==> config.mk <==
export PLATFORM = ihp-sg13g2
export DESIGN_NAME = elevator_scheduler
export DESIGN_NICKNAME = d
export VERILOG_FILES = /design/src/rtl/elevator_pkg.sv /design/src/rtl/elevator_tick_timer.sv /design/src/rtl/elevator_scheduler.sv
export SDC_FILE = /design/constraint.sdc
export NUM_CORES = 1
export LEC_CHECK = 0
export BUFFER_PORTS_ARGS = -buffer_cell sg13g2_buf_2
export CORE_MARGIN = 18
export CORE_UTILIZATION = 55
export DETAILED_ROUTE_END_ITERATION = 8
export PLACE_DENSITY = 0.84
export SYNTH_ARGS = -nofsm -noshare
export SYNTH_HDL_FRONTEND = slang
export SYNTH_SLANG_ARGS = --single-unit
export TNS_END_PERCENT = 20
==> constraint.sdc <==
create_clock -name clk -period 1.4 [get_ports clk]
set_input_delay 0 -clock clk [delete_from_list [all_inputs] [get_ports clk]]
set_output_delay 0 -clock clk [all_outputs]
set_load 0.01 [all_outputs]
==> src/rtl/elevator_pkg.sv <==
// Shared types and default timing for the elevator car scheduler.
package elevator_pkg;

  typedef enum logic [1:0] {
    IDLE      = 2'd0,
    MOVE_UP   = 2'd1,
    MOVE_DOWN = 2'd2,
    DWELL     = 2'd3
  } state_t;

  typedef enum logic {
    DIR_UP   = 1'b0,
    DIR_DOWN = 1'b1
  } dir_t;

  localparam int DEF_NUM_FLOORS   = 8;
  localparam int DEF_TRAVEL_TICKS = 50000000;
  localparam int DEF_DWELL_TICKS  = 30000000;

endpackage

==> src/rtl/elevator_tick_timer.sv <==
// Free-running tick counter: done pulses on the last of every MAX enabled cycles.
// clr has priority over en and forces the count back to zero.
module tick_timer #(
  parameter int MAX = 4
) (
  input  logic clk,
  input  logic rst_n,
  input  logic clr,
  input  logic en,
  output logic done
);

  localparam int CW = (MAX > 1) ? $clog2(MAX) : 1;

  logic [CW-1:0] cnt_q, cnt_d;

  assign done = en && !clr && (cnt_q == CW'(MAX - 1));

  always_comb begin
    cnt_d = cnt_q;
    if (clr) begin
      cnt_d = '0;
    end else if (en) begin
      cnt_d = done ? '0 : cnt_q + CW'(1);
    end
  end

  always_ff @(posedge clk or negedge rst_n) begin
    if (!rst_n) cnt_q <= '0;
    else        cnt_q <= cnt_d;
  end

endmodule

==> src/rtl/elevator_scheduler.sv <==
// SCAN scheduler for one car: latches requests, times travel and dwell, drives door_controller.
// Request to motion latency is 2 cycles; all outputs are registered.
module elevator_scheduler
  import elevator_pkg::*;
#(
  parameter int NUM_FLOORS   = DEF_NUM_FLOORS,
  parameter int FLOOR_W      = 3,
  parameter int TRAVEL_TICKS = DEF_TRAVEL_TICKS,
  parameter int DWELL_TICKS  = DEF_DWELL_TICKS
) (
  input  logic                  clk,
  input  logic                  rst_n,
  input  logic [NUM_FLOORS-1:0] req,
  output logic                  moving_up,
  output logic                  moving_down,
  output logic                  floor_reached,
  output logic [FLOOR_W-1:0]    current_floor,
  output logic [NUM_FLOORS-1:0] pending,
  output logic                  busy
);

  state_t                  state_q, state_d;
  dir_t                    dir_q, dir_d;
  logic [FLOOR_W-1:0]      floor_q, floor_d, step_floor;
  logic [NUM_FLOORS-1:0]   pending_q, pending_d, req_eff, clr_mask, above, below;
  logic                    moving_up_q, moving_down_q, floor_reached_q, busy_q;
  logic                    travel_en, travel_done, dwell_en, dwell_done;

  assign travel_en = (state_q == MOVE_UP) || (state_q == MOVE_DOWN);
  assign dwell_en  = (state_q == DWELL);

  tick_timer #(.MAX(TRAVEL_TICKS)) u_travel (
    .clk(clk), .rst_n(rst_n), .clr(!travel_en), .en(travel_en), .done(travel_done)
  );

  tick_timer #(.MAX(DWELL_TICKS)) u_dwell (
    .clk(clk), .rst_n(rst_n), .clr(!dwell_en), .en(dwell_en), .done(dwell_done)
  );

  always_comb begin
    above = '0;
    below = '0;
    for (int i = 0; i < NUM_FLOORS; i++) begin
      above[i] = pending_q[i] && (i > int'(floor_q));
      below[i] = pending_q[i] && (i < int'(floor_q));
    end
  end

  assign step_floor = (state_q == MOVE_UP) ? floor_q + FLOOR_W'(1) : floor_q - FLOOR_W'(1);

  always_comb begin
    state_d  = state_q;
    dir_d    = dir_q;
    floor_d  = floor_q;
    clr_mask = '0;
    case (state_q)
      IDLE: begin
        if (pending_q[floor_q]) begin
          state_d           = DWELL;
          clr_mask[floor_q] = 1'b1;
        end else if (|above) begin
          state_d = MOVE_UP;
          dir_d   = DIR_UP;
        end else if (|below) begin
          state_d = MOVE_DOWN;
          dir_d   = DIR_DOWN;
        end
      end
      MOVE_UP, MOVE_DOWN: begin
        if (travel_done) begin
          floor_d = step_floor;
          if (pending_q[step_floor]) begin
            state_d              = DWELL;
            clr_mask[step_floor] = 1'b1;
          end
        end
      end
      DWELL: begin
        // Keep sweeping the current direction while targets remain ahead of the car.
        if (dwell_done) begin
          if (dir_q == DIR_UP) begin
            if (|above)      state_d = MOVE_UP;
            else if (|below) begin state_d = MOVE_DOWN; dir_d = DIR_DOWN; end
            else             state_d = IDLE;
          end else begin
            if (|below)      state_d = MOVE_DOWN;
            else if (|above) begin state_d = MOVE_UP; dir_d = DIR_UP; end
            else             state_d = IDLE;
          end
        end
      end
      default: state_d = IDLE;
    endcase
  end

  always_comb begin
    req_eff = req;
    if (state_q == DWELL) req_eff[floor_q] = 1'b0;
    pending_d = (pending_q | req_eff) & ~clr_mask;
  end

  always_ff @(posedge clk or negedge rst_n) begin
    if (!rst_n) begin
      state_q         <= IDLE;
      dir_q           <= DIR_UP;
      floor_q         <= '0;
      pending_q       <= '0;
      moving_up_q     <= 1'b0;
      moving_down_q   <= 1'b0;
      floor_reached_q <= 1'b0;
      busy_q          <= 1'b0;
    end else begin
      state_q         <= state_d;
      dir_q           <= dir_d;
      floor_q         <= floor_d;
      pending_q       <= pending_d;
      moving_up_q     <= (state_d == MOVE_UP);
      moving_down_q   <= (state_d == MOVE_DOWN);
      floor_reached_q <= (state_d == DWELL);
      busy_q          <= (state_d != IDLE);
    end
  end

  always @(posedge clk) begin
    if (rst_n && travel_done) begin
      assert (!((state_q == MOVE_UP)   && (floor_q == FLOOR_W'(NUM_FLOORS - 1))));
      assert (!((state_q == MOVE_DOWN) && (floor_q == '0)));
    end
  end

  assign moving_up     = moving_up_q;
  assign moving_down   = moving_down_q;
  assign floor_reached = floor_reached_q;
  assign current_floor = floor_q;
  assign pending       = pending_q;
  assign busy          = busy_q;

endmodule

==> run summary <==
type of the most critical hold path - primary input to async pin
synthesized area per cell - 16.1 µm²
Root Driver - buf_4
I/O Pins - 25
initial antenna violation count - 0
R2R cell count - 8
drt drc - 0
CP delay by family, top - simple AND/OR/NAND/NOR gates
Metal3 GRT Util - 11.8%
Core Box Area - 12400 µm²
skew final - 8.28 ps
CTS buffer count - 17
Unique masters post-synth - 33
Critical R2R Launch - u_travel.cnt_q[1]
post-synthesis cell area - 7150 µm²
Area Overhead vs Synth - 16.8%
via count - 3560
Setup-failing EPs final - 0
die width - 150 µm
Initial Util - 57.6%
r2r endpoint - u_travel.cnt_q[19]
leakage power - 313 nW
Routed Antenna Nets - 0
MaxCap Viol Count - 0
# port buffers - 24
Net Count, Synth - 453
Rows - 29
placed cells - 504
Yosys top cell area share - 47.3%
most frequent cell after synthesis - nor2_1
drt initial violations - 357
maximum clock rate - 746 MHz
type of origin of the critical path - register
WL final - 13.0 mm
fin nets - 548
crit path DAT - 1560 ps
dpl hpwl - 9.50 mm
RSZ-0062 raised after global routing - true
final cell count without fillers - 551
CP endpoint kind - register
largest area contributor in the netlist - dfrbpq_1
wire per inst - 23.6 µm
sequential share of the synthesized area - 47.3%
Slew Limit Headroom - 90.8%
Top Usage Layer GRT - Metal2
violated checks - fanout limit
filler cell count - 559
first-pass GRT wire length - 20.7 mm
status - finished, violations left
P per Cell Area - 499 nW/µm²
Slew @ Worst Pin - 230 ps
critical path type - register to register
worst setup path start - u_travel.cnt_q[1]
crit path max fanout - 8
die height - 150 µm
n_diodes - 0
YS warnings - 1
worst path cell trace - nand4_1 -> buf_2 -> nor2_2 -> nand4_1 -> buf_1 -> nand2b_1 -> buf_8 -> nor2_1
pin count of the biggest net entering global routing - 17
deepest clock path buffer count - 2
Critical Path RT - 1620 ps
CTS tree - done
GPL Wtd Cong - 0.469
clock slew at reported path FFs - 40 ps
CP max stage delay - 220 ps
final hold vios - 0
most common library cells after synthesis - 73 x nor2_1, 69 x dfrbpq_1, 38 x nand2_1, 33 x xnor2_1, 23 x inv_1
vias in the first global route - 3340
Final Max Slew Viols - 0
flop2flop setup slack - 60 ps
vias per cell - 6.46
gr usage total - 8.12%
CTS H-Tree Depth - 4
Die Area - 22500 µm²
TritonCTS Sinks - 69
CP Capture Point - u_travel.cnt_q[19]
critical path's slowest cell - dfrbpq_1
Yosys reg bits - 69
grt Metal4 use - 0.453%
layout cell share with drive strength beyond 1 - 13.8%
max-fanout violation count - 1
CP bufs+invs - 3
gr ovfl total - 0
Worst path most repeated cell - nand4_1
Clock Latency Late Sink - 340 ps
placed instance area - 7600 µm²
critical path depth in cells - 8
Final Cell Area - 8350 µm²
VDD IR max - 0.00493 V
Period minus WS final - 1340 ps
cells after synthesis - 443
Area contributors post-synth - dfrbpq_1 47%, nor2_1 7.4%, xnor2_1 6.7%, xor2_1 4.5%, nand2_1 3.9%
drt pass-1 iters - 5
GRT Metal2 Usage - 21.3%
Top FF cell, synth - dfrbpq_1
TAP cells - 0
final worst path period share - 95.8%
-- layout make-up --
cell class | count | area, µm² | area share [%]
Multi-Input combinational cell | 324 | 3400 | 40.8
Sequential cell | 69 | 3390 | 40.6
Timing Repair Buffer | 102 | 940 | 11.3
Clock buffer | 21 | 421 | 5.04
Inverter | 24 | 132 | 1.59
Clock inverter | 11 | 59.9 | 0.717
-- report_power, final --
part,switching [mW],internal (mW)
sequential,0.000000000000000336,2.61
clock,0.584,0.916
combinational,0.0315,0.0256
-- cell families (layout without fill, tap and decap cells) --
| group | count (synthesis) | after routing | synth area share, % |
|---|---|---|---|
| multiplexers | 6 | 6 | 2.08 |
| AO/OA/AOI/OAI | 46 | 46 | 6.93 |
| flip-flops | 69 | 69 | 47.3 |
| AND/OR/NAND/NOR | 217 | 217 | 27.1 |
| buffers and inverters | 50 | 158 | 5.46 |
| XOR/XNOR | 55 | 55 | 11.2 |
-- cells in the final DEF, fill, tap and decap left out, types with 6 or more instances in the layout --
master / netlist / layout
buf_2: 10 / 34
nor4_1: 9 / 9
and4_1: 7 / 7
nand3_1: 19 / 19
xor2_1: 22 / 22
nand4_1: 12 / 12
a21oi_1: 12 / 11
dlygate4sd3_1: 0 / 9
nand2_1: 38 / 37
o21ai_1: 13 / 13
xnor2_1: 33 / 33
a22oi_1: 9 / 9
buf_1: 9 / 59
and2_1: 17 / 15
nand2b_1: 7 / 7
nor2b_1: 6 / 6
a221oi_1: 9 / 9
buf_8: 0 / 19
inv_1: 23 / 34
or2_1: 8 / 8
nor3_1: 7 / 6
nor2_1: 73 / 71
dfrbpq_1: 69 / 64
-- sequential cells by signal, indices dropped and copies added, names as in the netlist, 2 cells and up --
signal,cells
u_travel.cnt_q,26
u_dwell.cnt_q,25
state_q,2
pending,8
current_floor,3
-- per-stage QoR --
step           hold WS [ps]  total power, mW  utilization [%]  setup slack [ps]  setup TNS [ps]
2_1_floorplan          97.0             2.64                -              13.8               0
3_3_place_gp            185             2.68             61.2              25.3               0
3_5_place_dp            190             2.68             61.2             -17.8           -47.7
4_1_cts                 206             4.20             66.3              28.4               0
5_1_grt                 196             4.28             67.2             -23.9           -83.8
6_report                210             4.17             67.2              59.4               0
-- layer usage --
metal   vias to the layer above  routed length, µm
Metal2                     1604               6710
Metal1                     1756                  -
Metal4                        4               1010
Metal5                        -                  4
Metal3                      196               5290
-- worst min-delay path by stage --
stage                             to  slack (ps)
floorplan                       busy         100
global placement          pending[4]         180
detailed placement        pending[4]         190
CTS                       pending[4]         210
global route              pending[4]         200
finish              current_floor[2]         210
-- repair_timing --
| action | CTS | global route |
|---|---|---|
| setup buffers | 0 | 6 |
| resized for setup | 1 | 18 |
| hold buffers | 9 | 0 |
| pin swaps | 0 | 16 |
| hold endpoints to repair | 13 | 0 |
| endpoints found under the setup margin | 5 | 32 |
Power figures use the tool's default switching activity.
